The PDK used here is ASAP7 with modified .lib files: the timing, capacitance and power values were changed, while the .lef, .gds and wire RC files are unchanged. All results below are for the modified .lib, and differ from what the original PDK gives.

[src/rtl/fsm_4s2i1o_pkg.sv]
// Shared definitions for the 4-state/2-input/1-output Moore FSM (states A..D, out=1 only in D).
// Provides the state encoding, the next-state table and the Moore output function,
// plus the control-state type used by the steering driver.
package fsm_4s2i1o_pkg;

  localparam logic [1:0] StateA = 2'd0;
  localparam logic [1:0] StateB = 2'd1;
  localparam logic [1:0] StateC = 2'd2;
  localparam logic [1:0] StateD = 2'd3;

  typedef enum logic [1:0] {
    CtrlIdle  = 2'd0,
    CtrlSteer = 2'd1,
    CtrlResp  = 2'd2
  } ctrl_state_e;

  // Input 10 always lands in A and 11 always lands in D; 01 reaches B except from C (goes to D);
  // 00 reaches C from B/D and A from A/C.
  function automatic logic [1:0] fsm_4s2i1o_next(input logic [1:0] state,
                                                  input logic [1:0] fsm_in);
    logic [1:0] nxt;
    case (fsm_in)
      2'b10:   nxt = StateA;
      2'b11:   nxt = StateD;
      2'b01:   nxt = (state == StateC) ? StateD : StateB;
      default: nxt = ((state == StateB) || (state == StateD)) ? StateC : StateA;
    endcase
    return nxt;
  endfunction

  function automatic logic fsm_4s2i1o_out(input logic [1:0] state);
    return (state == StateD);
  endfunction

endpackage

[src/rtl/fsm_4s2i1o_steer_driver_if.sv]
// Request/response bus of the steering driver.
//   req_val/req_rdy/req_target    : target-state request (requester -> driver)
//   resp_val/resp_rdy             : response handshake (driver -> requester)
//   resp_steps/resp_state         : transitions used and state reached
// master = requester side, slave = driver side.
interface fsm_4s2i1o_steer_driver_if;
  logic       req_val;
  logic       req_rdy;
  logic [1:0] req_target;
  logic       resp_val;
  logic       resp_rdy;
  logic [1:0] resp_steps;
  logic [1:0] resp_state;

  modport master (
    output req_val, req_target, resp_rdy,
    input  req_rdy, resp_val, resp_steps, resp_state
  );

  modport slave (
    input  req_val, req_target, resp_rdy,
    output req_rdy, resp_val, resp_steps, resp_state
  );
endinterface

[src/rtl/fsm_4s2i1o_shadow.sv]
// Shadow model of the driven FSM: follows the FSM state from the input being driven, predicts
// its Moore output and flags any disagreement with the real output.
//   i_clk, i_reset : clock, synchronous active-high reset (shared with the driven FSM)
//   i_fsm_in       : input currently driven onto the FSM
//   i_fsm_out      : FSM's actual Moore output
//   o_state        : current shadow state
//   o_err          : sticky output-mismatch flag, cleared only by reset
module fsm_4s2i1o_shadow
  import fsm_4s2i1o_pkg::*;
(
  input  logic       i_clk,
  input  logic       i_reset,
  input  logic [1:0] i_fsm_in,
  input  logic       i_fsm_out,
  output logic [1:0] o_state,
  output logic       o_err
);

  logic [1:0] r_state;
  logic       r_err;
  logic [1:0] w_state_nxt;
  logic       w_pred_out;

  always_comb begin
    w_state_nxt = fsm_4s2i1o_next(r_state, i_fsm_in);
    w_pred_out  = fsm_4s2i1o_out(r_state);
  end

  always_ff @(posedge i_clk) begin
    if (i_reset) begin
      r_state <= StateA;
      r_err   <= 1'b0;
    end else begin
      r_state <= w_state_nxt;
      r_err   <= r_err | (i_fsm_out != w_pred_out);
    end
  end

  assign o_state = r_state;
  assign o_err   = r_err;

endmodule

[src/rtl/fsm_4s2i1o_steer_driver.sv]
// Initiator-side steering driver for the 4-state Moore FSM. Accepts a target state over the
// request handshake, drives the FSM input along the shortest path to it (1 or 2 transitions,
// never zero), and returns the step count and reached state over the response handshake.
//   i_clk, i_reset   : clock, synchronous active-high reset (shared with the driven FSM)
//   io_bus           : request/response bus (slave side)
//   o_fsm_in         : combinational drive onto the FSM input
//   i_fsm_out        : FSM's Moore output, checked against the shadow model
//   o_shadow_state   : current shadow of the FSM state
//   o_err            : sticky output-mismatch flag
module fsm_4s2i1o_steer_driver
  import fsm_4s2i1o_pkg::*;
(
  input  logic                          i_clk,
  input  logic                          i_reset,
  fsm_4s2i1o_steer_driver_if.slave      io_bus,
  output logic [1:0]                    o_fsm_in,
  input  logic                          i_fsm_out,
  output logic [1:0]                    o_shadow_state,
  output logic                          o_err
);

  // Input that keeps the FSM where it is. C has no self-loop, so it is parked via D.
  function automatic logic [1:0] steer_hold(input logic [1:0] s);
    logic [1:0] h;
    case (s)
      StateA:  h = 2'b00;
      StateB:  h = 2'b01;
      default: h = 2'b11;
    endcase
    return h;
  endfunction

  // First input on the shortest path from s to t. Targets A, B, D are one hop from everywhere
  // except B from C (goes through D). C is one hop only from B/D; from A go via B, from C via D.
  function automatic logic [1:0] steer_hop(input logic [1:0] s, input logic [1:0] t);
    logic [1:0] h;
    case (t)
      StateA: h = 2'b10;
      StateB: h = 2'b01;
      StateD: h = 2'b11;
      default: begin
        if (s == StateA)      h = 2'b01;
        else if (s == StateC) h = 2'b11;
        else                  h = 2'b00;
      end
    endcase
    return h;
  endfunction

  ctrl_state_e r_ctrl, w_ctrl_nxt;
  logic [1:0]  r_target, w_target_nxt;
  logic [1:0]  r_steps, w_steps_nxt;
  logic [1:0]  r_resp_steps, w_resp_steps_nxt;
  logic [1:0]  r_resp_state, w_resp_state_nxt;
  logic [1:0]  w_shadow;
  logic [1:0]  w_fsm_in;
  logic [1:0]  w_hop;

  fsm_4s2i1o_shadow u_shadow (
    .i_clk     (i_clk),
    .i_reset   (i_reset),
    .i_fsm_in  (w_fsm_in),
    .i_fsm_out (i_fsm_out),
    .o_state   (w_shadow),
    .o_err     (o_err)
  );

  always_comb begin
    w_ctrl_nxt       = r_ctrl;
    w_target_nxt     = r_target;
    w_steps_nxt      = r_steps;
    w_resp_steps_nxt = r_resp_steps;
    w_resp_state_nxt = r_resp_state;
    w_hop            = steer_hop(w_shadow, r_target);
    w_fsm_in         = steer_hold(w_shadow);

    case (r_ctrl)
      CtrlIdle: begin
        if (io_bus.req_val) begin
          w_target_nxt = io_bus.req_target;
          w_steps_nxt  = 2'd0;
          w_ctrl_nxt   = CtrlSteer;
        end
      end
      CtrlSteer: begin
        w_fsm_in    = w_hop;
        w_steps_nxt = r_steps + 2'd1;
        // Finish on the cycle whose transition lands on the target.
        if (fsm_4s2i1o_next(w_shadow, w_hop) == r_target) begin
          w_ctrl_nxt       = CtrlResp;
          w_resp_state_nxt = r_target;
          w_resp_steps_nxt = r_steps + 2'd1;
        end
      end
      CtrlResp: begin
        if (io_bus.resp_rdy) w_ctrl_nxt = CtrlIdle;
      end
      default: w_ctrl_nxt = CtrlIdle;
    endcase
  end

  always_ff @(posedge i_clk) begin
    if (i_reset) begin
      r_ctrl       <= CtrlIdle;
      r_target     <= StateA;
      r_steps      <= 2'd0;
      r_resp_steps <= 2'd0;
      r_resp_state <= StateA;
    end else begin
      r_ctrl       <= w_ctrl_nxt;
      r_target     <= w_target_nxt;
      r_steps      <= w_steps_nxt;
      r_resp_steps <= w_resp_steps_nxt;
      r_resp_state <= w_resp_state_nxt;
    end
  end

  assign io_bus.req_rdy    = (r_ctrl == CtrlIdle);
  assign io_bus.resp_val   = (r_ctrl == CtrlResp);
  assign io_bus.resp_steps = r_resp_steps;
  assign io_bus.resp_state = r_resp_state;
  assign o_fsm_in          = w_fsm_in;
  assign o_shadow_state    = w_shadow;

endmodule
[src/flat_wrapper.sv]
// flat-port wrapper written by rule: the top's interface ports become plain ports
module fsm_4s2i1o_steer_driver_flat import fsm_4s2i1o_pkg::*;
  (i_clk, i_reset, o_fsm_in, i_fsm_out, o_shadow_state, o_err, io_bus_req_val, io_bus_req_target, io_bus_resp_rdy, io_bus_req_rdy, io_bus_resp_val, io_bus_resp_steps, io_bus_resp_state);
  fsm_4s2i1o_steer_driver_if io_bus_i ();
  input  logic i_clk;
  input  logic i_reset;
  output logic [1:0] o_fsm_in;
  input  logic i_fsm_out;
  output logic [1:0] o_shadow_state;
  output logic o_err;
  input wire logic [$bits(io_bus_i.req_val)-1:0] io_bus_req_val;
  input wire logic [$bits(io_bus_i.req_target)-1:0] io_bus_req_target;
  input wire logic [$bits(io_bus_i.resp_rdy)-1:0] io_bus_resp_rdy;
  output wire logic [$bits(io_bus_i.req_rdy)-1:0] io_bus_req_rdy;
  output wire logic [$bits(io_bus_i.resp_val)-1:0] io_bus_resp_val;
  output wire logic [$bits(io_bus_i.resp_steps)-1:0] io_bus_resp_steps;
  output wire logic [$bits(io_bus_i.resp_state)-1:0] io_bus_resp_state;
  assign io_bus_i.req_val = io_bus_req_val;
  assign io_bus_i.req_target = io_bus_req_target;
  assign io_bus_i.resp_rdy = io_bus_resp_rdy;
  assign io_bus_req_rdy = io_bus_i.req_rdy;
  assign io_bus_resp_val = io_bus_i.resp_val;
  assign io_bus_resp_steps = io_bus_i.resp_steps;
  assign io_bus_resp_state = io_bus_i.resp_state;
  fsm_4s2i1o_steer_driver u_core (.i_clk(i_clk), .i_reset(i_reset), .io_bus(io_bus_i), .o_fsm_in(o_fsm_in), .i_fsm_out(i_fsm_out), .o_shadow_state(o_shadow_state), .o_err(o_err));
endmodule
[config.mk]
export PLATFORM = asap7
export DESIGN_NAME = fsm_4s2i1o_steer_driver_flat
export DESIGN_NICKNAME = d
export VERILOG_FILES = /design/src/rtl/fsm_4s2i1o_pkg.sv /design/src/rtl/fsm_4s2i1o_steer_driver_if.sv /design/src/rtl/fsm_4s2i1o_shadow.sv /design/src/rtl/fsm_4s2i1o_steer_driver.sv /design/src/flat_wrapper.sv
export SDC_FILE = /design/constraint.sdc
export NUM_CORES = 1
export LEC_CHECK = 0
export BUFFER_PORTS_ARGS = -buffer_cell BUFx2_ASAP7_75t_R
export CAP_MARGIN = 20
export CORE_MARGIN = 1
export CORE_UTILIZATION = 48
export CORNER = WC
export CTS_CLUSTER_SIZE = 10
export DETAILED_ROUTE_END_ITERATION = 10
export GPL_TIMING_DRIVEN = 0
export PLACE_DENSITY = 0.82
export SYNTH_ARGS = -nofsm -noshare
export SYNTH_HDL_FRONTEND = slang
export SYNTH_SLANG_ARGS = --single-unit
export TNS_END_PERCENT = 50
export WC_NLDM_LIB_FILES = /design/modified/asap7sc7p5t_AO_RVT_SS_nldm_211120.lib /design/modified/asap7sc7p5t_INVBUF_RVT_SS_nldm_220122.lib /design/modified/asap7sc7p5t_OA_RVT_SS_nldm_211120.lib /design/modified/asap7sc7p5t_SIMPLE_RVT_SS_nldm_211120.lib /design/modified/asap7sc7p5t_SEQ_RVT_SS_nldm_220123.lib
[constraint.sdc]
# times in ps, capacitances in fF
create_clock -name i_clk -period 270 [get_ports i_clk]
set_clock_uncertainty 10 [all_clocks]
set_input_delay 40.5 -clock i_clk [delete_from_list [all_inputs] [get_ports i_clk]]
set_output_delay 40.5 -clock i_clk [all_outputs]
set_load 3 [all_outputs]
[asap7_excerpts/config.mk]
# From asap7/config.mk (excerpt)
# A value set with ?= is a default, which the design's own settings replace.
export DONT_USE_CELLS          = *x1p*_ASAP7* *xp*_ASAP7*
export DONT_USE_CELLS          += SDF* ICG*
export IO_PLACER_H             ?= M4
export IO_PLACER_V             ?= M5
export MIN_ROUTING_LAYER       ?= M2
export MIN_CLK_ROUTING_LAYER   ?= M4
export MAX_ROUTING_LAYER       ?= M7
[asap7_excerpts/tech.lef]
# From asap7/lef/asap7_tech_1x_201209.lef (excerpt)
LAYER M1
  TYPE ROUTING ;
  DIRECTION VERTICAL ;
  PITCH 0.036 ;
  WIDTH 0.018 ;
END M1
LAYER M2
  TYPE ROUTING ;
  DIRECTION HORIZONTAL ;
  WIDTH 0.018 ;
  PITCH 0.045 0.036 ;
END M2
LAYER M3
  TYPE ROUTING ;
  DIRECTION VERTICAL ;
  PITCH 0.036 ;
  WIDTH 0.018 ;
END M3
LAYER M4
  TYPE ROUTING ;
  DIRECTION HORIZONTAL ;
  PITCH 0.048 ;
  WIDTH 0.024 ;
END M4
LAYER M5
  TYPE ROUTING ;
  DIRECTION VERTICAL ;
  PITCH 0.048 ;
  WIDTH 0.024 ;
END M5
LAYER M6
  TYPE ROUTING ;
  DIRECTION HORIZONTAL ;
  PITCH 0.064 ;
  WIDTH 0.032 ;
END M6
LAYER M7
  TYPE ROUTING ;
  DIRECTION VERTICAL ;
  PITCH 0.064 ;
  WIDTH 0.032 ;
  TYPE ROUTING ;
  DIRECTION VERTICAL ;
END M7
# From asap7/lef/asap7sc7p5t_28_R_1x_220121a.lef (excerpt)
SITE asap7sc7p5t
  CLASS CORE ;
  SIZE 0.054 BY 0.270 ;
END asap7sc7p5t
[asap7_excerpts/setRC.tcl]
# From asap7/setRC.tcl (excerpt)
# kohm/um and fF/um, for estimates until the routed wires are extracted.
set_layer_rc -layer M2 -resistance 4.62311E-02 -capacitance 1.84542E-01
set_layer_rc -layer M3 -resistance 3.63251E-02 -capacitance 1.53955E-01
set_layer_rc -layer M4 -resistance 2.03083E-02 -capacitance 1.89434E-01
set_layer_rc -layer M5 -resistance 1.93005E-02 -capacitance 1.71593E-01
set_layer_rc -layer M6 -resistance 1.18619E-02 -capacitance 1.76146E-01
set_layer_rc -layer M7 -resistance 1.25311E-02 -capacitance 1.47030E-01
set_wire_rc -signal -resistance 3.23151E-02 -capacitance 1.73323E-01
set_wire_rc -clock -resistance 5.13971E-02 -capacitance 1.44549E-01
[asap7_excerpts/modified/cells.lib]
/* modified .lib: these are not the original PDK's values */
/* Excerpt of the modified library that the flow read. It holds, for a selection of cell families,
   the type with the most total area after synthesis (run 1). Some cells of the worst setup path
   after synthesis (run 1) are included. Some of that path's arcs have their delay table, with only
   the index points near the path's slews and loads. Of an arc's conditions, only those that set its
   delay on the path are kept. The other tables are samples, cut to their first index points. All
   files have the units and conditions of the first. Other cells, attributes and tables are omitted.
   */
/* /design/modified/asap7sc7p5t_AO_RVT_SS_nldm_211120.lib (modified) */
library (asap7sc7p5t_AO_RVT_SS_nldm_211120) {
  delay_model : table_lookup;
  capacitive_load_unit (1,ff);
  leakage_power_unit : "1pW";
  time_unit : "1ps";
  voltage_unit : "1V";
  nom_voltage : 0.63;
  lu_table_template (delay_template_7x7_x1) {
    variable_1 : input_net_transition;
    variable_2 : total_output_net_capacitance;
  }
  power_lut_template (power_template_7x7_x1) {
    variable_1 : input_transition_time;
    variable_2 : total_output_net_capacitance;
  }
  cell (AO32x1_ASAP7_75t_R) {
    area : 0.11664;
    pin (Y) {
      direction : output;
      function : "(A1 * A2 * A3) + (B1 * B2)";
      max_capacitance : 46.08;
      timing () {
        related_pin : "B1";
        timing_sense : positive_unate;
        timing_type : combinational;
        when : "(A1 * A2 * !A3 * B2)";
        cell_rise (delay_template_7x7_x1) {
          index_1 ("10, 20, 40");
          index_2 ("1.44, 2.88");
          values ( \
            "45.9935, 57.7894", \
            "49.5276, 61.3451", \
            "56.7507, 68.5684" \
          );
        }
      }
    }
    pin (A1) {
      direction : input;
      capacitance : 0.452969;
    }
    pin (A2) {
      direction : input;
      capacitance : 0.371368;
    }
    pin (A3) {
      direction : input;
      capacitance : 0.418219;
    }
    pin (B1) {
      direction : input;
      capacitance : 0.40293;
    }
    pin (B2) {
      direction : input;
      capacitance : 0.361901;
    }
  }
  cell (AOI221x1_ASAP7_75t_R) {
    area : 0.20412;
    leakage_power () {
      value : 3180.17;
    }
    pin (Y) {
      direction : output;
      function : "(!A1 * !B1 * !C) + (!A1 * !B2 * !C) + (!A2 * !B1 * !C) + (!A2 * !B2 * !C)";
      max_capacitance : 46.08;
      internal_power () {
        related_pin : "C";
        when : "(!A1 * !A2 * !B1 * !B2)";
        rise_power (power_template_7x7_x1) {
          index_1 ("5, 10, 20");
          index_2 ("0.72, 1.44");
          values ( \
            "0.186361, 0.18837", \
            "0.184994, 0.185699", \
            "0.180572, 0.183729" \
          );
        }
      }
    }
    pin (A1) {
      direction : input;
      capacitance : 0.796257;
    }
    pin (A2) {
      direction : input;
      capacitance : 0.752456;
    }
    pin (B1) {
      direction : input;
      capacitance : 0.79747;
    }
    pin (B2) {
      direction : input;
      capacitance : 0.758766;
    }
    pin (C) {
      direction : input;
      capacitance : 0.792122;
    }
  }
}
/* /design/modified/asap7sc7p5t_INVBUF_RVT_SS_nldm_220122.lib (modified) */
library (asap7sc7p5t_INVBUF_RVT_SS_nldm_211120) {
  lu_table_template (delay_template_7x7_x1) {
    variable_1 : input_net_transition;
    variable_2 : total_output_net_capacitance;
  }
  power_lut_template (power_template_7x7_x1) {
    variable_1 : input_transition_time;
    variable_2 : total_output_net_capacitance;
  }
  cell (BUFx6f_ASAP7_75t_R) {
    area : 0.1458;
    leakage_power () {
      value : 11315.4;
    }
    pin (Y) {
      direction : output;
      function : "A";
      max_capacitance : 184.32;
      timing () {
        related_pin : "A";
        timing_sense : positive_unate;
        timing_type : combinational;
        cell_rise (delay_template_7x7_x1) {
          index_1 ("40, 80");
          index_2 ("2.88, 5.76");
          values ( \
            "47.7118, 53.1609", \
            "61.2663, 66.9994" \
          );
        }
      }
    }
    pin (A) {
      direction : input;
      capacitance : 1.0297;
    }
  }
  cell (INVx1_ASAP7_75t_R) {
    area : 0.04374;
    leakage_power () {
      value : 1180.95;
    }
    pin (Y) {
      direction : output;
      function : "!A";
      max_capacitance : 46.08;
      timing () {
        related_pin : "A";
        timing_sense : negative_unate;
        timing_type : combinational;
        cell_fall (delay_template_7x7_x1) {
          index_1 ("20, 40, 80");
          index_2 ("1.44, 2.88, 5.76");
          values ( \
            "19.3348, 27.1697, 42.8056", \
            "26.3575, 35.7551, 51.3772", \
            "36.1255, 49.3111, 68.7053" \
          );
        }
      }
      internal_power () {
        related_pin : "A";
        rise_power (power_template_7x7_x1) {
          index_1 ("5, 10");
          index_2 ("0.72, 1.44, 2.88");
          values ( \
            "0.121766, 0.123645, 0.124982", \
            "0.118285, 0.120964, 0.122539" \
          );
        }
      }
    }
    pin (A) {
      direction : input;
      capacitance : 0.723457;
    }
  }
}
/* /design/modified/asap7sc7p5t_OA_RVT_SS_nldm_211120.lib (modified) */
library (asap7sc7p5t_OA_RVT_SS_nldm_211120) {
  lu_table_template (delay_template_7x7_x1) {
    variable_1 : input_net_transition;
    variable_2 : total_output_net_capacitance;
  }
  cell (OA211x2_ASAP7_75t_R) {
    area : 0.11664;
    leakage_power () {
      value : 3209.95;
    }
    pin (Y) {
      direction : output;
      function : "(A1 * B * C) + (A2 * B * C)";
      max_capacitance : 92.16;
      timing () {
        related_pin : "A1";
        timing_sense : positive_unate;
        timing_type : combinational;
        cell_rise (delay_template_7x7_x1) {
          index_1 ("5, 10, 20");
          index_2 ("1.44, 2.88, 5.76");
          values ( \
            "34.4288, 40.3661, 50.3047", \
            "35.6915, 41.6142, 51.5648", \
            "38.3863, 44.3263, 54.2595" \
          );
        }
      }
    }
    pin (A1) {
      direction : input;
      capacitance : 0.380115;
    }
    pin (A2) {
      direction : input;
      capacitance : 0.404379;
    }
    pin (B) {
      direction : input;
      capacitance : 0.306551;
    }
    pin (C) {
      direction : input;
      capacitance : 0.315131;
    }
  }
}
/* /design/modified/asap7sc7p5t_SIMPLE_RVT_SS_nldm_211120.lib (modified) */
library (asap7sc7p5t_SIMPLE_RVT_SS_nldm_211120) {
  lu_table_template (delay_template_7x7_x1) {
    variable_1 : input_net_transition;
    variable_2 : total_output_net_capacitance;
  }
  cell (AND3x1_ASAP7_75t_R) {
    area : 0.08748;
    leakage_power () {
      value : 1794.28;
    }
    pin (Y) {
      direction : output;
      function : "(A * B * C)";
      max_capacitance : 46.08;
      timing () {
        related_pin : "A";
        timing_sense : positive_unate;
        timing_type : combinational;
        cell_rise (delay_template_7x7_x1) {
          index_1 ("10, 20, 40");
          index_2 ("1.44, 2.88, 5.76");
          values ( \
            "43.3809, 54.648, 75.4819", \
            "46.4801, 57.7392, 78.6113", \
            "52.906, 64.1563, 85.0265" \
          );
        }
      }
    }
    pin (A) {
      direction : input;
      capacitance : 0.510261;
    }
    pin (B) {
      direction : input;
      capacitance : 0.475354;
    }
    pin (C) {
      direction : input;
      capacitance : 0.474619;
    }
  }
  cell (NAND2x1_ASAP7_75t_R) {
    area : 0.08748;
    leakage_power () {
      value : 1315.67;
    }
    pin (Y) {
      direction : output;
      function : "(!A) + (!B)";
      max_capacitance : 46.08;
      timing () {
        related_pin : "A";
        timing_sense : negative_unate;
        timing_type : combinational;
        cell_rise (delay_template_7x7_x1) {
          index_1 ("5, 10, 20");
          index_2 ("0.72, 1.44, 2.88");
          values ( \
            "15.7, 20.6783, 30.4251", \
            "17.4246, 22.4456, 32.2328", \
            "21.1351, 26.1256, 35.9132" \
          );
        }
      }
    }
    pin (A) {
      direction : input;
      capacitance : 1.11913;
    }
    pin (B) {
      direction : input;
      capacitance : 1.11858;
    }
  }
  cell (NOR2x2_ASAP7_75t_R) {
    area : 0.1458;
    leakage_power () {
      value : 6302.79;
    }
    pin (Y) {
      direction : output;
      function : "(!A * !B)";
      max_capacitance : 92.16;
      timing () {
        related_pin : "A";
        timing_sense : negative_unate;
        timing_type : combinational;
        cell_rise (delay_template_7x7_x1) {
          index_1 ("5, 10");
          index_2 ("1.44, 2.88, 5.76");
          values ( \
            "22.3763, 29.9463, 44.8931", \
            "24.9775, 32.6002, 47.6029" \
          );
        }
      }
    }
    pin (A) {
      direction : input;
      capacitance : 1.75583;
    }
    pin (B) {
      direction : input;
      capacitance : 1.8694;
    }
  }
  cell (OR3x1_ASAP7_75t_R) {
    area : 0.08748;
    leakage_power () {
      value : 2655.85;
    }
    pin (Y) {
      direction : output;
      function : "(A) + (B) + (C)";
      max_capacitance : 46.08;
      timing () {
        related_pin : "A";
        timing_sense : positive_unate;
        timing_type : combinational;
        cell_rise (delay_template_7x7_x1) {
          index_1 ("5, 10");
          index_2 ("0.72, 1.44, 2.88");
          values ( \
            "17.9032, 22.4388, 31.1298", \
            "19.5263, 24.0841, 32.8161" \
          );
        }
      }
    }
    pin (A) {
      direction : input;
      capacitance : 0.648031;
    }
    pin (B) {
      direction : input;
      capacitance : 0.602866;
    }
    pin (C) {
      direction : input;
      capacitance : 0.60348;
    }
  }
  cell (XNOR2x2_ASAP7_75t_R) {
    area : 0.16038;
    leakage_power () {
      value : 7543.91;
    }
    pin (Y) {
      direction : output;
      function : "(A * B) + (!A * !B)";
      max_capacitance : 92.16;
      timing () {
        related_pin : "A";
        timing_sense : positive_unate;
        timing_type : combinational;
        when : "B";
        cell_rise (delay_template_7x7_x1) {
          index_1 ("5, 10");
          index_2 ("1.44, 2.88, 5.76");
          values ( \
            "45.1163, 53.4425, 67.8287", \
            "46.9886, 55.3178, 69.7054" \
          );
        }
      }
    }
    pin (A) {
      direction : input;
      capacitance : 1.10969;
    }
    pin (B) {
      direction : input;
      capacitance : 1.05631;
    }
  }
}
/* /design/modified/asap7sc7p5t_SEQ_RVT_SS_nldm_220123.lib (modified) */
library (asap7sc7p5t_SEQ_RVT_SS_nldm_220123) {
  lu_table_template (delay_template_7x7) {
    variable_1 : input_net_transition;
    variable_2 : total_output_net_capacitance;
  }
  power_lut_template (passive_power_template_7x1) {
    variable_1 : input_transition_time;
  }
  cell (DFFHQNx1_ASAP7_75t_R) {
    area : 0.2916;
    leakage_power () {
      value : 6800.2;
    }
    pin (QN) {
      direction : output;
      function : "IQN";
      max_capacitance : 46.08;
      timing () {
        related_pin : "CLK";
        timing_sense : non_unate;
        timing_type : rising_edge;
        cell_rise (delay_template_7x7) {
          index_1 ("5, 10");
          index_2 ("1.44, 2.88");
          values ( \
            "72.708, 84.5945", \
            "74.4197, 86.3118" \
          );
        }
      }
    }
    pin (CLK) {
      direction : input;
      capacitance : 0.424306;
      internal_power () {
        when : "(!D * !QN)";
        fall_power (passive_power_template_7x1) {
          index_1 ("5, 10, 20");
          values ( \
            "0.586693, 0.583959, 0.578633" \
          );
        }
      }
    }
    pin (D) {
      direction : input;
      capacitance : 0.49849;
    }
    ff (IQN,IQNN) {
      clocked_on : "CLK";
      next_state : "!D";
    }
  }
}
Results with the modified .lib:
# Use of the excerpt's cells after synthesis (run 1)
[synth_cell_usage] cell_type="DFFHQNx1" count=13 area_um2=3.791
[synth_cell_usage] cell_type="AOI221x1" count=3 area_um2=0.612
[synth_cell_usage] cell_type="INVx1" count=12 area_um2=0.525
[synth_cell_usage] cell_type="NAND2x1" count=6 area_um2=0.525
[synth_cell_usage] cell_type="AND3x1" count=5 area_um2=0.437
[synth_cell_usage] cell_type="OA211x2" count=3 area_um2=0.350
[synth_cell_usage] cell_type="BUFx6f" count=2 area_um2=0.292
[synth_cell_usage] cell_type="OR3x1" count=3 area_um2=0.262
[synth_cell_usage] cell_type="AO32x1" count=2 area_um2=0.233
[synth_cell_usage] cell_type="XNOR2x2" count=1 area_um2=0.160
[synth_cell_usage] cell_type="NOR2x2" count=1 area_um2=0.146
[synth_cell_usage] cell_type="other types (18)" count=31 area_um2=3.178
[synth_cell_usage] cell_type="total" count=82 area_um2=10.512

# Cell delays on the worst setup path before layout (run 1)
# Ideal clock, no wire load.
[synth_path_start] path_kind="reg-to-output" launch_clock_arrival_ps=0.0
[synth_path_arcs] cell_type="DFFHQNx1" arc="CLK->QN" edge_in_out="rise->rise" input_transition_ps=0.0 fanout=2 load_fF=1.92 cell_delay_ps=74.9 t_out_ps=74.9
[synth_path_arcs] cell_type="BUFx6f" arc="A->Y" edge_in_out="rise->rise" input_transition_ps=43.3 fanout=10 load_fF=5.63 cell_delay_ps=54.1 t_out_ps=129.0
[synth_path_arcs] cell_type="AND3x1" arc="A->Y" edge_in_out="rise->rise" input_transition_ps=29.8 fanout=3 load_fF=1.55 cell_delay_ps=50.5 t_out_ps=179.5
[synth_path_arcs] cell_type="AO32x1" arc="B1->Y" edge_in_out="rise->rise" input_transition_ps=35.2 fanout=2 load_fF=1.65 cell_delay_ps=56.7 t_out_ps=236.2
[synth_path_arcs] cell_type="INVx1" arc="A->Y" edge_in_out="rise->fall" input_transition_ps=38.9 fanout=1 load_fF=3.00 cell_delay_ps=35.9 t_out_ps=272.1
[synth_capture] arrival_time_ps=272.1 required_time_ps=219.5 setup_slack_ps=-52.6

Results with the modified .lib:
==> impl_results.md, run 1 <==
- Hold Violations, Final: 0
- Core Region: 21.3 um2
- R2R Setup Slk: -94 ps
- Syn Inst Count: 82
- Post-route DRC: 0
- Worst Tran Pin Value: 130 ps
- Vias/cell: 5.72
- CP arrival: 405 ps
- Max-cap violations: 0
- Routed wl M4: 20 um
- CP endpoint: o_fsm_in[1]
- Fillers: 116
- Clock transition at path regs: 51 ps
- GRT Util Overall: 6.52%
- Hold Path Class: primary input to register
- Status: finished, violations left
- Leak: 399 nW
- Hold Slack: 2.02 ps
- FF-to-FF Start: u_core.r_ctrl[0]
- Netlist cell types: 29
- Failing checks: negative setup slack
- Die width: 6.68 um
- Drt first pass iters: 2
- Largest net degree at the start of global routing: 11
- CP startpoint kind: register
- Post-synthesis sequential area ratio: 36.1%
- Placed instance area: 12.8 um2
- Synth Cell Area: 10.5 um2
- Synth Net Count: 89
- CTS Sinks: 13
- DIE HEIGHT: 6.68 um
- Compound-gate portion of the synthesized area: 28.6%
- Slew HR: 59.4%
- Capturing element type of the critical path: output port
- PwrDens: 10,300 nW/um2
- Final net count: 125
- Total die area: 44.6 um2
- Setup Crit Path Kind: register to output port
- M2 WL: 73 um
- Fin util: 70.6%
- Number of global-route vias before repair: 847
- Post-route ant nets: 0
- Final Worst Setup Slack: -186 ps
- # IOs: 18
- Routed M3 length: 119 um
- Worst path required time: 220 ps
- Max H-tree Level: 1
- Simple-gate portion of the synthesized area: 21.9%
- Vias: 864
- Starting Density: 49.3%
- Warning count from the yosys run: 1
- Worst R2R End: u_core.r_target[1]
- Commonest non-fill, non-tap cells in the layout: BUFx2, BUFx3, DFFHQNx1
- CP Max Fanout: 6
- Path depth of the worst reg2reg path: 6
- Clock buffer depth: 2
- Gr ovfl total: 0
- Clk root buf: BUFx2
- #FFs+latches synth: 13
- Adder-Cell Fraction of Synth Area: 0%
- Fmax: 2.20 GHz
- Iteration-0 DRC Markers: 19
- Area growth from synthesis to layout: 43.1%
- Final wirelength: 227 um
- Largest family of logic cells by synthesized area: compound AO/OA/AOI/OAI gates
- Unrepaired setup endpoints after global routing: true
- Period utilization: 169%
- Worst Setup SP: u_core.r_ctrl[1]
- Fin Setup TNS: -1810 ps
- Rows: 17
- Share of cells above drive strength 1: 53.0%
- Post-route design area: 15.0 um2
- TritonCTS buffer count: 3
- Fraction of synthesized cell area in xor and xnor cells: 1.53%
- CTS tree: built
- N_diodes: 0
- VDD IR max: 4.22 mV
- Hpwl dp: 141 um
- Routed WL per cell: 1.50 um
- Max-slew violations: 0
- Fin crit period: 456 ps
- Placer Congestion: 0.463
- First-pass GRT wire length: 356 um
- Post-Syn Area per Cell: 0.128 um2
- Worst skew pair latency: 93 ps
- Port Buffer Count: 17
- Final setup violating endpoints: 24
[worst min path at each step]
stage,startpoint,endpoint,slack [ps],cells after the start
2_1_floorplan,i_reset,u_core.u_shadow.o_err,45,2
3_3_place_gp,u_core.io_bus.resp_state[0],u_core.io_bus.resp_state[0],75,1
3_5_place_dp,u_core.io_bus.resp_state[0],u_core.io_bus.resp_state[0],76,1
4_1_cts,io_bus_req_val,u_core.r_ctrl[0],5,3
5_1_grt,io_bus_req_val,u_core.r_ctrl[0],0.2,3
6_report,io_bus_req_val,u_core.r_ctrl[0],2,3
[through the flow]
| stage | power (mW) | std cells | worst slack, ps |
|---|---|---|---|
| finish | 0.155 | 151 | -186 |
| global route | 0.158 | 151 | -197 |
| CTS | 0.153 | 148 | -186 |
| detailed placement | 0.109 | 133 | -102 |
| global placement | 0.108 | 133 | -101 |
| floorplan | 0.0993 | 82 | -47.5 |
[worst max-delay path, stage by stage (launching register included)]
cell and delay, ps:
DFFHQNx1 90, BUFx6f 55, AND3x1 34, AO22x1 46, AO21x2 46, BUFx6f 42
[kinds of logic (layout without fill, tap and decap cells)]
family,count (synthesis),count (layout)
xor+xnor,1,1
flops,13,13
simple gates,24,24
compound gates,24,24
buf+inv,20,55
[sequential cells by signal, indices dropped and copies added (netlist names)]
name,flops
u_core.io_bus.resp_steps,2
u_core.r_target,2
u_core.u_shadow.o_state,2
u_core.r_ctrl,2
u_core.r_steps,2
u_core.io_bus.resp_state,2
u_core.u_shadow.o_err,1
[power by group]
| part | leakage [nW] | internal, mW | total [mW] | switching, mW |
|---|---|---|---|---|
| combinational | 316 | 0.0341 | 0.0538 | 0.0194 |
| sequential | 76.2 | 0.0646 | 0.0683 | 0.00367 |
| clock | 7.54 | 0.0186 | 0.0328 | 0.0142 |
[metal layers]
metal,part of all wire (%),vias to the layer above,track usage (%)
M1,-,347,-
M2,32,453,10.9
M3,52,50,14.8
M4,8.8,14,1.94
M5,5.3,0,3.98
M6,0,0,0
M7,0,-,0
[cell type report]
type / instances / area (um2) / share of cell area (%)
multi-input cells: 49 / 5.60 / 37.2
clock buffers: 4 / 0.292 / 1.94
well taps: 34 / 0.991 / 6.59
plain buffers: 2 / 0.219 / 1.45
flip-flops and latches: 13 / 3.79 / 25.2
repair buffers: 34 / 3.35 / 22.3
inverters: 15 / 0.802 / 5.33
[repair_timing]
| item | 4_1_cts | 5_1_grt |
|---|---|---|
| hold buffers | 2 | 2 |
| hold endpoints to repair | 2 | 2 |
| setup buffers | 9 | 6 |
| endpoints found under the setup margin | 23 | 24 |
| pin swaps | 4 | 3 |
| resized for setup | 28 | 7 |
[synthesized netlist by cell type, drive strengths merged]
cell type,number,area (um2)
AO32,2,0.233
OAI21,2,0.233
AOI221,3,0.612
OR3,4,0.365
XNOR2,1,0.160
BUF,5,0.510
DFFHQN,13,3.79
AOI21,4,0.467
AND4,1,0.117
OR2,2,0.204
AND2,3,0.321
OA21,1,0.102
OA211,3,0.350
AND3,6,0.539
AO22,1,0.131
NOR2,2,0.233
NAND2,6,0.525
AOI211,2,0.350
AO21,6,0.525
INV,15,0.744
No activity file was read; power rests on OpenSTA's default activity.
==> run 2: changes to the inputs <==
--- a/config.mk
+++ b/config.mk
@@ -7,15 +7,20 @@
 export LEC_CHECK = 0
 export BUFFER_PORTS_ARGS = -buffer_cell BUFx2_ASAP7_75t_R
 export CAP_MARGIN = 20
+export CELL_PAD_IN_SITES_DETAIL_PLACEMENT = 0
+export CELL_PAD_IN_SITES_GLOBAL_PLACEMENT = 1
 export CORE_MARGIN = 1
-export CORE_UTILIZATION = 48
+export CORE_UTILIZATION = 38
 export CORNER = WC
 export CTS_CLUSTER_SIZE = 10
 export DETAILED_ROUTE_END_ITERATION = 10
 export GPL_TIMING_DRIVEN = 0
 export PLACE_DENSITY = 0.82
+export SETUP_SLACK_MARGIN = 15.0
 export SYNTH_ARGS = -nofsm -noshare
 export SYNTH_HDL_FRONTEND = slang
+export SYNTH_HIERARCHICAL = 1
+export SYNTH_MINIMUM_KEEP_SIZE = 0
 export SYNTH_SLANG_ARGS = --single-unit
 export TNS_END_PERCENT = 50
 export WC_NLDM_LIB_FILES = /design/modified/asap7sc7p5t_AO_RVT_SS_nldm_211120.lib /design/modified/asap7sc7p5t_INVBUF_RVT_SS_nldm_220122.lib /design/modified/asap7sc7p5t_OA_RVT_SS_nldm_211120.lib /design/modified/asap7sc7p5t_SIMPLE_RVT_SS_nldm_211120.lib /design/modified/asap7sc7p5t_SEQ_RVT_SS_nldm_220123.lib
Results with the modified .lib:
==> impl_results.md, run 2 <==
- Status: finished, violations left
- Failing checks: negative setup slack
- Critical path's most frequent cell: BUFx6f
- Fillers: 147
- CP arrival: 417 ps
- Yosys top cell area share: 33.4%
- CP Max Fanout: 4
- Largest net degree at the start of global routing: 8
- Hold Violations, Final: 0
- Final Worst Setup Slack: -197 ps
- Synth Cell Area: 11.4 um2
- Clock buffer depth: 2
- Vias: 861
- Syn Inst Count: 88
- DIE HEIGHT: 7.47 um
- VDD IR max: 7.35 mV
- Final wirelength: 223 um
- Worst path bufs/invs: 3
- Worst skew pair latency: 92 ps
- Warning count from the yosys run: 34
- #FFs+latches synth: 13
- Vias/cell: 5.19
- Drt first pass iters: 2
- GRT Util Overall: 5.13%
- Post-Syn Area per Cell: 0.129 um2
- Slew HR: 77.8%
- Cell accounting for the most synthesized area: DFFHQNx1
- Core Region: 27.7 um2
- Routed M3 length: 111 um
- Routed WL per cell: 1.34 um
- Worst Tran Pin Value: 71.1 ps
- Commonest non-fill, non-tap cells in the layout: BUFx3, BUFx2, BUFx6f
- Die width: 7.47 um
- TritonCTS buffer count: 3
- Port Buffer Count: 17
- Number of global-route vias before repair: 849
- Count leader, synth: INVx1
- # IOs: 18
- Share of cells above drive strength 1: 60.2%
- CP peak stage delay: 106 ps
- Commonest non-fill, non-tap cell in the layout: BUFx3
- Unrepaired setup endpoints after global routing: true
- Post-route ant nets: 0
- Post-synth top flop: DFFHQNx1
- Crit path max-delay cell type: DFFHQNx1
- CTS Sinks: 13
- Total power: 0.238 mW
- Max-cap violations: 0
- FFs w/ async S/R, synth: 0%
- Total die area: 55.8 um2
- Crit path max-delay family: buffers and inverters
- Starting Density: 41.0%
- Post-synthesis sequential area ratio: 33.4%
- Top cells by count, synth: INVx1, DFFHQNx1, OA211x2, AOI21x1, BUFx6f
- N_diodes: 0
- Iteration-0 DRC Markers: 2
- Fin Setup TNS: -2481 ps
- Leak: 467 nW
- Final net count: 136
- Period utilization: 173%
- Clk root buf: BUFx2
- Rows: 19
- CP Cell Sequence: BUFx6f > OR4x1 > INVx1 > AO221x1 > BUFx6f
- Synth area leaders: DFFHQNx1, OA211x2, BUFx6f, INVx1, NOR3x2
- Max-slew violations: 0
- Max H-tree Level: 1
- Post-route DRC: 0
- Setup Crit Path Kind: register to output port
- Hold Path Class: primary input to register
- CTS tree: built
- M2 WL: 88 um
- Placer Congestion: 0.465
- Fmax: 2.14 GHz
- Synth Net Count: 95
- Gr ovfl total: 0
- Clock transition at path regs: 50 ps
- Hpwl dp: 149 um
- Capturing element type of the critical path: output port
- Worst path required time: 220 ps
- Fin crit period: 467 ps
- Area growth from synthesis to layout: 45.6%
- Routed wl M4: 17 um
- PwrDens: 14,400 nW/um2
- CP startpoint kind: register
- Final setup violating endpoints: 24
- First-pass GRT wire length: 376 um
- Netlist cell types: 29
==> run 2: logic make-up after synthesis <==
group / count (synthesis) / synth area share [%]
and+or+nand+nor: 23 / 23.4
DFF: 13 / 33.4
xor gates and xnor gates: 2 / 2.95
AOI/OAI and AO/OA: 22 / 23.1
buffers and inverters: 28 / 17.2
==> run 2: power breakdown <==
group | switching [mW] | internal (mW)
clock | 0.0140 | 0.0186
sequential | 0.00539 | 0.0699
combinational | 0.0438 | 0.0862
==> run 2: per-stage QoR <==
| stage | util [%] | hold slack, ps | setup WS [ps] | instances | area, um2 |
|---|---|---|---|---|---|
| after detailed placement | 50.1 | 72.5 | -154 | 143 | 13.9 |
| after CTS | 57.7 | 5.90 | -199 | 162 | 16.0 |
| after global placement | 50.1 | 68.8 | -156 | 143 | 13.9 |
| final | 59.7 | 3.30 | -197 | 166 | 16.5 |
| after floorplan | - | 23.4 | -150 | 88 | 11.5 |
| after global routing | 59.7 | 1.42 | -212 | 166 | 16.5 |
==> run 2: repair_timing <==
item	in CTS	in global routing
hold endpoints to repair	3	0
setup buffers	14	4
hold buffers	4	0
resized for setup	25	4
pin swaps	8	4
setup endpoints to repair	24	24
==> run 2: tightest hold or removal path, delay by kind of cell <==
kind                   cells  cell delay (ps)
AND/OR/NAND/NOR            1               26
buffers and inverters      1               45
AO/OA/AOI/OAI              1               17
==> run 2: final timing paths <==
kind | from | endpoint | slack [ps] | depth (start not counted)
min reg2reg | u_core/u_shadow/o_err | u_core/u_shadow/o_err | 70 | 1
max reg2reg | u_core/r_ctrl[0] | u_core/u_shadow/o_state[1] | -179 | 8
max | u_core/r_ctrl[0] | o_fsm_in[1] | -197 | 5
min | io_bus_req_val | u_core/r_ctrl[0] | 3 | 3
==> run 2: area by class of cell <==
cell class              instances  area [um2]  share of cell area, %
inverters                      18       0.919                   5.56
plain buffers                   7       0.758                   4.59
flip-flops and latches         13        3.79                   22.9
well taps                      38        1.11                   6.70
repair buffers                 39        3.94                   23.8
multi-input cells              47        5.73                   34.7
clock buffers                   4       0.292                   1.76
==> run 2: per-layer routing <==
layer  GRT usage, %  part of all wire (%)
M5             1.48                   2.2
M3             10.0                    50
M7                0                     0
M2             11.6                    39
M4             1.96                   7.6
M6                0                     0
==> run 3: changes to the inputs <==
--- a/config.mk
+++ b/config.mk
@@ -5,17 +5,18 @@
 export SDC_FILE = /design/constraint.sdc
 export NUM_CORES = 1
 export LEC_CHECK = 0
+export ABC_AREA = 1
 export BUFFER_PORTS_ARGS = -buffer_cell BUFx2_ASAP7_75t_R
 export CAP_MARGIN = 20
 export CELL_PAD_IN_SITES_DETAIL_PLACEMENT = 0
 export CELL_PAD_IN_SITES_GLOBAL_PLACEMENT = 1
 export CORE_MARGIN = 1
-export CORE_UTILIZATION = 38
+export CORE_UTILIZATION = 36
 export CORNER = WC
 export CTS_CLUSTER_SIZE = 10
 export DETAILED_ROUTE_END_ITERATION = 10
 export GPL_TIMING_DRIVEN = 0
-export PLACE_DENSITY = 0.82
+export PLACE_DENSITY = 0.8
 export SETUP_SLACK_MARGIN = 15.0
 export SYNTH_ARGS = -nofsm -noshare
 export SYNTH_HDL_FRONTEND = slang
Results with the modified .lib:
==> impl_results.md, run 3 <==
- Max H-tree Level: 1
- Drt first pass iters: 2
- Synth area leaders: DFFHQNx1, OAI21x1, AOI21x1, INVx1, OA21x2
- Clk pwr share: 14.7%
- Core Region: 26.6 um2
- Hpwl dp: 134 um
- Count leader, synth: INVx1
- Die width: 7.24 um
- Clk root buf: BUFx2
- Port Buffer Count: 17
- Share of cells above drive strength 1: 52.4%
- Setup Crit Path Kind: register to output port
- Slew HR: 62.1%
- VDD IR max: 5.80 mV
- Final Worst Setup Slack: -147 ps
- Netlist cell types: 17
- DP Worst Slack: -86.1 ps
- Post-Syn Area per Cell: 0.123 um2
- CP arrival: 367 ps
- Status: finished, violations left
- Fin crit period: 417 ps
- Post-placement cell count: 135
- Area growth from synthesis to layout: 58.3%
- CTS Sinks: 13
- Worst R2R End: u_core/io_bus.resp_steps[1]
- Post-synthesis sequential area ratio: 38.4%
- CP Max Fanout: 3
- Post-route insts no fill: 162
- Final net count: 132
- Total die area: 52.4 um2
- Routed WL per cell: 1.26 um
- Clock transition at path regs: 57 ps
- Vias/cell: 5.11
- Commonest non-fill, non-tap cell in the layout: BUFx3
- Combinational cell fraction of total power: 48.8%
- Fraction of synthesized cell area in xor and xnor cells: 1.62%
- TritonCTS buffer count: 3
- DIE HEIGHT: 7.24 um
- Number of global-route vias before repair: 814
- Synth Cell Area: 9.87 um2
- Rows: 19
- Fin Setup TNS: -1823 ps
- Post-synth top flop: DFFHQNx1
- FF-to-FF Start: u_core/u_shadow/o_state[0]
- PwrDens: 13,300 nW/um2
- Final setup violating endpoints: 23
- Compound-gate portion of the synthesized area: 33.2%
- FFs w/ async S/R, synth: 0%
- CTS tree: built
- Largest family of logic cells by synthesized area: compound AO/OA/AOI/OAI gates
- Vias: 828
- Leak: 430 nW
- CP Cell Sequence: INVx3 > AND2x4 > NOR2x1 > OA21x2 > BUFx6f
- Syn Inst Count: 80
- Cell accounting for the most synthesized area: DFFHQNx1
- CP peak stage delay: 100 ps
- Hold Violations, Final: 0
- Adder-Cell Fraction of Synth Area: 0%
- Placer Congestion: 0.464
- Clock buffer depth: 2
- Worst path required time: 220 ps
- Worst Tran Pin Value: 121 ps
- Final wirelength: 204 um
- Failing checks: negative setup slack
- P_sw: 0.0560 mW
- Fillers: 156
- CP startpoint kind: register
- N_diodes: 0
- Warning count from the yosys run: 34
- Capturing element type of the critical path: output port
- Pint: 0.151 mW
- Placed instance area: 12.3 um2
- Max-cap violations: 0
- Hold_sp: io_bus_resp_rdy
- R2R Setup Slk: -113 ps
- Top cells by count, synth: INVx1, DFFHQNx1, OAI21x1, AOI21x1
- Post-route ant nets: 0
- Gr ovfl total: 0
- Post-route DRC: 0
- First-pass GRT wire length: 335 um
- Hold Path Cell Cnt: 4
- Period utilization: 155%
- # IOs: 18
- Commonest non-fill, non-tap cells in the layout: BUFx3, BUFx2, INVx1, DFFHQNx1, OAI21x1
- Synth Net Count: 87
- Path depth of the worst reg2reg path: 8
- Worst path bufs/invs: 2
- GRT Util Overall: 5.17%
- Hold Slack: 12.1 ps
- Iteration-0 DRC Markers: 11
- Yosys top cell area share: 38.4%
- Switch share: 27.0%
- Unrepaired setup endpoints after global routing: true
- Largest net degree at the start of global routing: 9
- Fmax: 2.40 GHz
- Starting Density: 37.1%
- Post-route design area: 15.6 um2
- Max-slew violations: 0
- Crit path max-delay cell type: DFFHQNx1
- Hold Path Class: primary input to register
- #FFs+latches synth: 13
- Worst skew pair latency: 92 ps
- Hold EP: u_core/r_ctrl[1]
- Crit path max-delay family: flip-flops
- Simple-gate portion of the synthesized area: 15.7%
- Flop pwr share: 36.5%
[run 3: worst max-delay path by stage]
stage / start / end / depth (start not counted)
finish: u_core/u_shadow/o_state[0] / o_fsm_in[1] / 5
detailed placement: u_core/r_ctrl[0] / o_fsm_in[1] / 5
global placement: u_core/r_ctrl[0] / o_fsm_in[1] / 5
CTS: u_core/r_target[0] / o_fsm_in[1] / 4
floorplan: u_core/u_shadow/o_state[0] / u_core/u_shadow/o_state[1] / 6
global route: u_core/r_target[0] / o_fsm_in[1] / 4
[run 3: cell type report]
type,count,area [um2],area share [%]
timing repair buffer,40,3.97,25.4
sequential,13,3.79,24.3
multi-input combinational,48,5.51,35.3
clock buffer,3,0.219,1.40
clock inverter,1,0.0583,0.373
inverter,19,0.977,6.25
tap,38,1.11,7.09
[run 3: through the flow]
stage | total power [mW] | util [%]
floorplan | 0.126 | -
global placement | 0.141 | 46.3
detailed placement | 0.141 | 46.3
CTS | 0.201 | 56.6
global route | 0.213 | 58.8
finish | 0.208 | 58.8
[run 3: kinds of logic (layout without fill, tap and decap cells)]
group / Yosys count / count (layout)
xor gates and xnor gates: 1 / 1
DFF: 13 / 13
AOI/OAI and AO/OA: 29 / 30
buffers and inverters: 20 / 63
and+or+nand+nor: 17 / 17
[run 3: layer usage]
layer | part of all wire, % | wire [um] | GRT usage [%] | up-vias
M4 | 5.9 | 12 | 2.11 | 14
M7 | 0 | 0 | 0 | -
M6 | 0 | 0 | 0 | 0
M2 | 39 | 79 | 10.9 | 436
M3 | 49 | 100 | 9.68 | 33
M5 | 5.9 | 12 | 2.74 | 0
M1 | - | - | - | 345
[run 3: power groups by stage]
stage          combinational [mW]  sequential [mW]  clock, mW
2_1_floorplan              0.0473           0.0790          0
3_3_place_gp               0.0613           0.0795          0
3_5_place_dp               0.0617           0.0797          0
4_1_cts                    0.0944           0.0761     0.0306
5_1_grt                     0.105           0.0763     0.0323
6_report                    0.101           0.0758     0.0305
[run 3: what timing repair did]
| item | 4_1_cts | 5_1_grt |
|---|---|---|
| setup buffers | 10 | 9 |
| hold buffers | 6 | 0 |
| cloned | 1 | 0 |
| endpoints found under the setup margin | 23 | 24 |
| hold endpoints to repair | 6 | 0 |
| pin swaps | 9 | 13 |
| gates resized for setup | 33 | 3 |
[run 3: tightest hold or removal path, cell delays in order]
cell	delay, ps
BUFx2	27
BUFx2	36
OR3x1	23
AOI21x1	15
